[config.mk]
export PLATFORM = ihp-sg13g2
export DESIGN_NAME = move_scheduler
export DESIGN_NICKNAME = d
export VERILOG_FILES = /design/src/rtl/move_scheduler_pkg.sv /design/src/rtl/move_scheduler_stable_counter.sv /design/src/rtl/move_scheduler.sv
export SDC_FILE = /design/constraint.sdc
export NUM_CORES = 1
export LEC_CHECK = 0
export BUFFER_PORTS_ARGS = -buffer_cell sg13g2_buf_2
export CAP_MARGIN = 30
export CORE_ASPECT_RATIO = 0.6
export CORE_MARGIN = 20
export CORE_UTILIZATION = 42
export DETAILED_ROUTE_END_ITERATION = 10
export MAX_ROUTING_LAYER = Metal4
export PLACE_DENSITY = 0.65
export SETUP_SLACK_MARGIN = 0.4
export SYNTH_ARGS = -nofsm -noshare
export SYNTH_HDL_FRONTEND = slang
export SYNTH_SLANG_ARGS = --single-unit
[constraint.sdc]
create_clock -name clk_50MHz_i -period 1.85 [get_ports clk_50MHz_i]
set_input_delay 0 -clock clk_50MHz_i [delete_from_list [all_inputs] [get_ports clk_50MHz_i]]
set_output_delay 0 -clock clk_50MHz_i [all_outputs]
set_load 0.02 [all_outputs]
[src/rtl/move_scheduler_pkg.sv]
// Shared game definitions: direction codes, scheduler state encoding and
// small helpers used by the move scheduler and the position tracker.
package move_scheduler_pkg;

    localparam logic [3:0] KEY_UP    = 4'h2;
    localparam logic [3:0] KEY_LEFT  = 4'h4;
    localparam logic [3:0] KEY_RIGHT = 4'h6;
    localparam logic [3:0] KEY_DOWN  = 4'h8;

    typedef enum logic [2:0] {
        ST_IDLE     = 3'd0,
        ST_DEBOUNCE = 3'd1,
        ST_ISSUE    = 3'd2,
        ST_COOLDOWN = 3'd3,
        ST_RELEASE  = 3'd4
    } sched_state_e;

    // True only for the four direction codes.
    function automatic logic key_is_legal(input logic [3:0] key);
        logic legal;
        case (key)
            KEY_UP, KEY_LEFT, KEY_RIGHT, KEY_DOWN: legal = 1'b1;
            default:                               legal = 1'b0;
        endcase
        return legal;
    endfunction

    function automatic int unsigned max_cycles(input int unsigned a, input int unsigned b);
        return (a > b) ? a : b;
    endfunction

endpackage

[src/rtl/move_scheduler_stable_counter.sv]
// Saturating up-counter shared by the debounce, cooldown and release phases.
// tc is high once the count has reached the terminal value supplied by the
// current phase; the count never moves past it.
module stable_counter #(
    parameter int unsigned WIDTH = 8
) (
    input  logic             clk_50MHz_i,
    input  logic             rst_n,
    input  logic             clr,
    input  logic             en,
    input  logic [WIDTH-1:0] terminal,
    output logic             tc
);

    logic [WIDTH-1:0] count_r;

    assign tc = (count_r >= terminal);

    // Count enabled cycles, clear on request, hold at the terminal count.
    always_ff @(posedge clk_50MHz_i or negedge rst_n) begin
        if (!rst_n) begin
            count_r <= {WIDTH{1'b0}};
        end else if (clr) begin
            count_r <= {WIDTH{1'b0}};
        end else if (en && !tc) begin
            count_r <= count_r + {{(WIDTH-1){1'b0}}, 1'b1};
        end else begin
            count_r <= count_r;
        end
    end

endmodule

[src/rtl/move_scheduler.sv]
// Move scheduler: debounces the keypad, arbitrates against the scripted
// requester (keypad wins), issues one move strobe per accepted request and
// enforces a cooldown plus a keypad-release phase (no auto-repeat).
module move_scheduler
    import move_scheduler_pkg::*;
#(
    parameter int unsigned DEBOUNCE_CYCLES = 500000,
    parameter int unsigned COOLDOWN_CYCLES = 2500000
) (
    input  logic       clk_50MHz_i,
    input  logic       rst_async_la_i,
    input  logic [3:0] kp_key_i,
    input  logic       kp_valid_i,
    input  logic       demo_mode_i,
    input  logic       demo_req_i,
    input  logic [3:0] demo_key_i,
    output logic       demo_ack_o,
    output logic [3:0] key_o,
    output logic       enable_move_o,
    output logic       src_o,
    output logic       busy_o
);

    localparam int unsigned MAX_CYCLES = max_cycles(DEBOUNCE_CYCLES, COOLDOWN_CYCLES);
    localparam int unsigned CNT_W      = $clog2(MAX_CYCLES + 1);
    // Debounce/release end on the last of N stable cycles. The cooldown count
    // starts in the ISSUE cycle, so N cycles span ISSUE plus N-1 COOLDOWN cycles.
    localparam logic [CNT_W-1:0] DEB_TERM  = CNT_W'(DEBOUNCE_CYCLES - 1);
    localparam logic [CNT_W-1:0] COOL_TERM = CNT_W'(COOLDOWN_CYCLES - 1);

    logic [1:0]       rst_sync_r;
    logic             rst_n_s;
    sched_state_e     state_r, state_nxt_s;
    logic [3:0]       key_lat_r, key_lat_nxt_s;
    logic [3:0]       key_r, key_nxt_s;
    logic             src_r, src_nxt_s;
    logic             demo_ack_r, ack_nxt_s;
    logic             enable_r, busy_r;
    logic             cnt_clr_s, cnt_en_s, cnt_tc_s;
    logic [CNT_W-1:0] cnt_term_s;

    // Reset asserts immediately and releases two clock edges later.
    always_ff @(posedge clk_50MHz_i or negedge rst_async_la_i) begin
        if (!rst_async_la_i) begin
            rst_sync_r <= 2'b00;
        end else begin
            rst_sync_r <= {rst_sync_r[0], 1'b1};
        end
    end

    assign rst_n_s = rst_sync_r[1];

    stable_counter #(
        .WIDTH (CNT_W)
    ) u_counter (
        .clk_50MHz_i (clk_50MHz_i),
        .rst_n       (rst_n_s),
        .clr         (cnt_clr_s),
        .en          (cnt_en_s),
        .terminal    (cnt_term_s),
        .tc          (cnt_tc_s)
    );

    // Next-state, latched-code and counter-control decode.
    always_comb begin
        state_nxt_s   = state_r;
        key_lat_nxt_s = key_lat_r;
        key_nxt_s     = key_r;
        src_nxt_s     = src_r;
        ack_nxt_s     = 1'b0;
        cnt_clr_s     = 1'b0;
        cnt_en_s      = 1'b0;
        cnt_term_s    = DEB_TERM;
        case (state_r)
            ST_IDLE: begin
                cnt_clr_s = 1'b1;
                if (kp_valid_i) begin
                    if (key_is_legal(kp_key_i)) begin
                        state_nxt_s   = ST_DEBOUNCE;
                        key_lat_nxt_s = kp_key_i;
                    end else begin
                        state_nxt_s = ST_IDLE;
                    end
                end else if (demo_mode_i && demo_req_i && !demo_ack_r) begin
                    // The ack of an illegal request is visible next cycle;
                    // demo_ack_r masks the still-held request meanwhile.
                    ack_nxt_s = 1'b1;
                    if (key_is_legal(demo_key_i)) begin
                        state_nxt_s   = ST_ISSUE;
                        key_lat_nxt_s = demo_key_i;
                        key_nxt_s     = demo_key_i;
                        src_nxt_s     = 1'b1;
                    end else begin
                        state_nxt_s = ST_IDLE;
                    end
                end else begin
                    state_nxt_s = ST_IDLE;
                end
            end
            ST_DEBOUNCE: begin
                cnt_term_s = DEB_TERM;
                if (!kp_valid_i) begin
                    state_nxt_s = ST_IDLE;
                    cnt_clr_s   = 1'b1;
                end else if (kp_key_i != key_lat_r) begin
                    cnt_clr_s = 1'b1;
                    if (key_is_legal(kp_key_i)) begin
                        key_lat_nxt_s = kp_key_i;
                    end else begin
                        state_nxt_s = ST_IDLE;
                    end
                end else if (cnt_tc_s) begin
                    state_nxt_s = ST_ISSUE;
                    key_nxt_s   = key_lat_r;
                    src_nxt_s   = 1'b0;
                    cnt_clr_s   = 1'b1;
                end else begin
                    cnt_en_s = 1'b1;
                end
            end
            ST_ISSUE: begin
                cnt_term_s  = COOL_TERM;
                cnt_en_s    = 1'b1;
                state_nxt_s = ST_COOLDOWN;
            end
            ST_COOLDOWN: begin
                cnt_term_s = COOL_TERM;
                if (cnt_tc_s) begin
                    cnt_clr_s   = 1'b1;
                    state_nxt_s = src_r ? ST_IDLE : ST_RELEASE;
                end else begin
                    cnt_en_s = 1'b1;
                end
            end
            ST_RELEASE: begin
                cnt_term_s = DEB_TERM;
                if (kp_valid_i) begin
                    cnt_clr_s = 1'b1;
                end else if (cnt_tc_s) begin
                    cnt_clr_s   = 1'b1;
                    state_nxt_s = ST_IDLE;
                end else begin
                    cnt_en_s = 1'b1;
                end
            end
            default: begin
                cnt_clr_s   = 1'b1;
                state_nxt_s = ST_IDLE;
            end
        endcase
    end

    // State, latched code and registered outputs.
    always_ff @(posedge clk_50MHz_i or negedge rst_n_s) begin
        if (!rst_n_s) begin
            state_r    <= ST_IDLE;
            key_lat_r  <= 4'h0;
            key_r      <= 4'h0;
            src_r      <= 1'b0;
            demo_ack_r <= 1'b0;
            enable_r   <= 1'b0;
            busy_r     <= 1'b0;
        end else begin
            state_r    <= state_nxt_s;
            key_lat_r  <= key_lat_nxt_s;
            key_r      <= key_nxt_s;
            src_r      <= src_nxt_s;
            demo_ack_r <= ack_nxt_s;
            enable_r   <= (state_nxt_s == ST_ISSUE);
            busy_r     <= (state_nxt_s != ST_IDLE);
        end
    end

    assign demo_ack_o    = demo_ack_r;
    assign key_o         = key_r;
    assign enable_move_o = enable_r;
    assign src_o         = src_r;
    assign busy_o        = busy_r;

endmodule

Yosys cells after proc, flatten, opt, wreduce, memory -nomap -nowiden
Index checks and enable logic that the tools add are counted.
{"block": "word_totals", "wordCells": 109, "output_inout_bits": 8, "in_bits": 13, "regBits": 39}
{"block": "op_classes", "n_mux": 59, "n_reduce_logical": 14, "n_addsub": 1, "eq_ne": 25, "order_cmp": 1}
{"op": "$mux 22", "count": 3}
{"op": "$mux 4", "count": 11}
{"op": "$mux 3", "count": 10}
{"op": "$mux 1", "count": 28}
{"op": "$add 22x1->22 const B", "count": 1}
{"op": "$ge 22x22->1", "count": 1}
{"op": "$eq 4x3->1 const B", "count": 4}
{"op": "$pmux 4 s2", "count": 2}
{"op": "$pmux 3 s5", "count": 1}
{"op": "$ne 2x2->1 const B", "count": 7}
{"op": "$reduce_and 7->1", "count": 2}
{"op": "$eq 3x2->1 const B", "count": 3}
{"op": "$ne 3x3->1 const B", "count": 3}
{"op": "$eq 4x2->1 const B", "count": 2}
{"op": "$eq 4x4->1 const B", "count": 2}
{"op": "$pmux 1 s4", "count": 2}
{"op": "$reduce_or 4->1", "count": 2}
{"op": "$ne 4x4->1", "count": 1}
{"op": "$reduce_bool 2->1", "count": 2}
{"op": "$eq 3x1->1 const B", "count": 1}
{"op": "$eq 3x3->1 const B", "count": 1}
{"op": "$logic_and 1x1->1", "count": 3}
{"op": "$logic_not 3->1", "count": 1}
{"op": "$reduce_bool 3->1", "count": 1}
{"op": "5 further kinds", "count": 6}

Depth between registers and ports, before layout
{"block": "depth", "ltp_word": 11, "mapped_depth": 9, "ltp_nobuf": 6}

By module
A second synthesis with hierarchy kept.
{"block": "hier_totals", "hier_cells": 306, "hier_area_um2": 4733.7}
{"module": "stable_counter", "cells_per_inst": 217, "n_inst": 1, "seq_area_each_um2": 1077.8, "area_per_inst_um2": 3064.4}
{"module": "move_scheduler", "cells_per_inst": 89, "n_inst": 1, "seq_area_each_um2": 832.8, "area_per_inst_um2": 1669.2}

Worst setup path before layout
OpenSTA, ideal clock, no wires.
{"block": "synth_timing", "kind": "register to register", "from": "register state_r[1]", "to": "register key_r[0] (netlist: key_o[0])", "synth_period_minus_slack_ps": 1360, "setup_time_ps": 122, "path_slack_ps": 490, "t_required_ps": 1728, "arrival_ps": 1238, "n_path_buf": 2, "path_stages_with_launch": 9, "cell_sequence": "dfrbpq_1 nor2b_2 buf_4 o21ai_1 and2_1 buf_1 nand2_1 o21ai_1 mux2_1"}
{"block": "synth_between", "elab_chain_cells": 6, "elab_cells_between_ends": 16, "cone_classes": "1 x order compare; 9 x eq/ne; 2 x mux; 4 x reduce/logical"}
{"element": "from (decl)", "line_no": "move_scheduler.sv:33", "source": "sched_state_e state_r, state_nxt_s;"}
{"element": "from (signal assigned)", "line_no": "move_scheduler.sv:164", "source": "state_r <= state_nxt_s;"}
{"element": "$eq 3x2->1", "line_no": "move_scheduler.sv:74", "source": "case (state_r)"}
{"element": "$reduce_or 2->1 (no source line)"}
{"element": "$mux 22", "line_no": "move_scheduler.sv:74"}
{"element": "$ge 22x22->1", "line_no": "move_scheduler_stable_counter.sv:17", "source": "assign tc = (count_r >= terminal);"}
{"element": "$ne 2x1->1 (no source line)"}
{"element": "$reduce_and 7->1 (no source line)"}
{"element": "to (signal assigned)", "line_no": "move_scheduler.sv:166", "source": "key_r <= key_nxt_s;"}
{"element": "to (decl)", "line_no": "move_scheduler.sv:35", "source": "logic [3:0] key_r, key_nxt_s;"}
Several ways; a longest one is shown, not always the timed one.
A chain may end at the register's enable or synchronous reset.

Worst setup path after layout
{"block": "layout_timing", "from": "register state_r[1]", "to": "register u_counter.count_r[13]"}
{"block": "layout_between", "elab_chain_cells": 10, "elab_cells_between_ends": 21, "cone_classes": "1 x order compare; 4 x eq/ne; 12 x mux; 4 x reduce/logical"}
{"element": "$eq 3x2->1", "line_no": "move_scheduler.sv:74"}
{"element": "$reduce_or 2->1 (no source line)"}
{"element": "$mux 22", "line_no": "move_scheduler.sv:74"}
{"element": "$ge 22x22->1", "line_no": "move_scheduler_stable_counter.sv:17"}
{"element": "$mux 1", "line_no": "move_scheduler.sv:112, move_scheduler.sv:128, move_scheduler.sv:139"}
{"element": "$mux 1", "line_no": "move_scheduler.sv:105", "source": "end else if (kp_key_i != key_lat_r) begin"}
{"element": "$mux 1", "line_no": "move_scheduler.sv:102", "source": "if (!kp_valid_i) begin"}
{"element": "$pmux 1 s4", "line_no": "move_scheduler.sv:74"}
{"element": "$logic_and 1x1->1", "line_no": "move_scheduler_stable_counter.sv:25", "source": "end else if (en && !tc) begin"}
{"element": "$reduce_bool 2->1 (no source line)"}
{"element": "to (signal assigned)", "line_no": "move_scheduler_stable_counter.sv:24", "source": "count_r <= {WIDTH{1'b0}};"}
{"element": "to (signal assigned)", "line_no": "move_scheduler_stable_counter.sv:26", "source": "count_r <= count_r + {{(WIDTH-1){1'b0}}, 1'b1};"}
{"element": "to (signal assigned)", "line_no": "move_scheduler_stable_counter.sv:28", "source": "count_r <= count_r;"}
{"element": "to (decl)", "line_no": "move_scheduler_stable_counter.sv:15", "source": "logic [WIDTH-1:0] count_r;"}
Several ways; a longest one is shown, not always the timed one.

==> summary.txt <==
Finish
  • Post-route cell area: 0.005908 sq mm
  • Commonest non-fill, non-tap cell in the layout: buf_1
  • Synth-to-layout area growth: 20.77%
  • Fin nets: 435
  • Util after Layout: 53.65%
  • Non-Filler Instances: 421
  • Most frequent cells in the layout: 46 x buf_1, 43 x buf_2, 32 x nor2_1, 32 x a21oi_1, 31 x dfrbpq_1
  • Share of layout cells above drive strength 1: 20.90%
  • Count of antenna diodes in the layout: 0

Route
  • Top Metal Used: Metal4
  • Drt first pass iters: 4
  • Metal4 routed WL: 203 um
  • Drt drc: 0
  • WL/cell: 24.90 um
  • 1st-iter DRT viols: 167
  • Vias per cell: 6.506
  • Vias: 2739
  • Post-Route WL: 10.49 mm
  • Routed Antenna Nets: 0
  • Wire length on Metal2: 4.950 mm
  • Metal3 routed WL: 5.331 mm

Pwr
  • Leak: 351.3 nW
  • Worst IR Drop VDD: 6.453 mV
  • Sequential share of power: 53.7%
  • Internal Pwr Total: 1.992 mW
  • Clock power share: 22.2%
  • Pwr per Cell Area: 449.4 mW/mm^2
  • Psw: 662.0 uW
  • Combinational power share: 24.1%
  • Switching portion of total power: 24.94%

Critical path
  • CP max stage delay: 0.18 ns
  • Crit. End Element: flop
  • Crit path required time: 1.90 ns
  • Cell breakdown of the critical path: nor2b_2, buf_2, o21ai_1, and2_2, buf_8, buf_2, buf_1, nor4_1, a22oi_1, a21oi_1
  • CP Launch Type: flop
  • Worst path slowest cell: dfrbpq_2
  • Crit path max-delay family: simple AND/OR/NAND/NOR gates
  • Cell mode on critical path: buf_2
  • Data arrival time of the worst path: 1.49 ns
  • Crit path max fanout: 6
  • Setup CP Type: flop to flop
  • Buf+Inv Stages, Crit Path: 4

Logic synthesis
  • Library cells used by synthesis: 35
  • Seq/Total Area, Yosys: 39.06%
  • Synth Area per Inst: 14.69 sq um
  • Post-synth top flop: dfrbpq_1
  • Mapped Nets: 346
  • Syn Std Cell Area: 0.004892 sq mm
  • Yosys reg bits: 39
  • Synth warn: 1
  • Cell count after synthesis: 333

STA
  • RSZ-0062 raised after global routing: true
  • Tmin final: 1.436 ns
  • Worst clock skew: 0.003400 ns
  • Hold Fails Final Rpt: 0
  • Maximum clock rate: 0.6965 GHz
  • Final period util: 77.61%
  • Hold slack final: 0.01761 ns
  • Pins over their fanout limit: 0
  • Slew Limit Fails: 0
  • Worst Max-Slew Pin Slew: 0.2411 ns
  • Final count of negative-setup-slack endpoints: 0
  • Normalized max-slew margin: 90.38%
  • Final setup TNS: 0 ns

Floorplan
  • Height of the chip: 123.6 um
  • Die width: 179.3 um
  • Core area: 0.01101 sq mm
  • Num rows: 21
  • Tapcells: 0
  • I/O pins: 21
  • Full die area: 0.02216 sq mm
  • Starting Density: 44.42%

Global route
  • Global-route wire length before repair: 15.96 mm
  • GRT Total Usage: 8.480%
  • Initial antenna violation count: 0
  • Vias in the first global route: 2768
  • Largest net degree at the start of global routing: 9
  • Total grt overflow: 0

Clock tree
  • CTS Root Cell: buf_8
  • Clock Sinks: 39
  • Worst skew pair latency: 0.17 ns
  • Worst-path clk slew: 0.03 ns
  • Max Buffers Root-to-Sink: 2
  • CTS tree: built
  • CTS Buf Count: 9
  • H-tree depth: 3

Placement
  • Placed cells: 368
  • IO Port Bufs: 20
  • Post-DP HPWL: 7.449 mm
  • RePlAce Congestion: 0.5622
  • Placed cell areas: 0.005122 sq mm

Run
  • Maximum capacitance violations: 0

Outcome
  • Status: completed

Hold path
  • Worst min path class: primary input to flop
==> sequential cells by signal, indices dropped and copies added (netlist names) <==
| signal | count |
|---|---|
| rst_sync_r | 2 |
| key_lat_r | 4 |
| busy_o | 1 |
| src_o | 1 |
| key_o | 4 |
| demo_ack_o | 1 |
| enable_move_o | 1 |
| u_counter.count_r | 22 |
| state_r | 3 |
==> worst reg2reg max path, stage by stage (launching register included) <==
cell	delay (ns)
dfrbpq_2	0.18
nor2b_2	0.17
buf_2	0.12
o21ai_1	0.09
and2_2	0.16
buf_8	0.10
buf_2	0.09
buf_1	0.09
nor4_1	0.16
a22oi_1	0.09
a21oi_1	0.08
==> power by group through the flow <==
stage | Sequential [mW] | Combinational (mW) | Clock (mW)
after global routing | 1.44 | 0.693 | 0.633
final | 1.43 | 0.640 | 0.589
after detailed placement | 1.43 | 0.543 | 0
after CTS | 1.42 | 0.580 | 0.596
after global placement | 1.43 | 0.534 | 0
after floorplan | 1.43 | 0.415 | 0
==> repair_timing <==
item | in CTS | in global routing
resized for setup | 20 | 34
pin swaps | 10 | 17
endpoints found under the setup margin | 29 | 30
setup buffers | 16 | 25
hold endpoints to repair | 3 | 0
hold buffers | 2 | 0
==> layout make-up <==
cell class	instances	area [sq um]
Clock inverter	1	5.443
Timing Repair Buffer	99	936.2
Multi-Input combinational cell	253	2718
Sequential cell	39	1925
Inverter	19	103.4
Clock buffer	9	212.3
Fill cell	622	5104
Tie cell	1	7.258
==> per-stage QoR <==
step / setup slack, ns / total power [mW]
final: 0.4142 / 2.655
after detailed placement: 0.2218 / 1.973
after floorplan: 0.4902 / 1.844
after CTS: 0.3816 / 2.599
after global routing: 0.3627 / 2.763
after global placement: 0.2851 / 1.960
==> Yosys cell counts (2+ instances only) <==
cell       n  share of area, %
dfrbpq_1  39                39
a21oi_1   35               6.5
nand2_1   33               4.9
nor2_1    33               4.9
mux2_1    23               8.5
o21ai_1   22               4.1
inv_1     19               2.1
nand3_1   15               2.8
nor4_1    13               2.9
nand4_1   11               2.4
buf_1     10               1.5
a221oi_1   9               2.7
and2_1     8               1.5
nand3b_1   7               1.8
nor3_1     6               1.1
xor2_1     6               1.8
buf_2      5              0.93
buf_4      5               1.5
or4_1      5               1.5
a21o_1     3              0.78
a22oi_1    3              0.67
and3_1     3              0.78
nor2b_1    3              0.56
or3_1      3              0.78
and4_1     2              0.59
nand2b_1   2              0.37
nor3_2     2              0.67
==> kinds of logic (layout without fill, tap and decap cells) <==
kind of cell	Yosys count	count (layout)	share of synthesized area [%]
compound gates	73	73	14.98
mux	23	23	8.531
xor+xnor	7	7	2.077
simple gates	150	150	28.71
flops	39	39	39.06
other cells	1	1	0.1484
buf+inv	40	128	6.491
==> routing by layer <==
metal	vias to the layer above	track usage [%]
Metal4	0	0.02006
Metal5	-	-
Metal1	1397	-
Metal2	1277	12.64
Metal3	65	11.88
==> path summary, 6_finish.rpt <==
check / startpoint / endpoint / slack, ns / cells past startpoint
max in group asynchronous: rst_sync_r[1] / u_counter.count_r[14] / 0.97 / 2
worst max-delay path: state_r[1] / u_counter.count_r[13] / 0.41 / 10
worst max register to register: state_r[1] / u_counter.count_r[13] / 0.41 / 10
min in group asynchronous: rst_async_la_i / rst_sync_r[0] / 0.36 / 2
worst min-delay path: demo_mode_i / demo_ack_o / 0.02 / 3
worst min register to register: rst_sync_r[0] / rst_sync_r[1] / 0.19 / 0
Note: power is estimated with default switching activity, not from simulation.
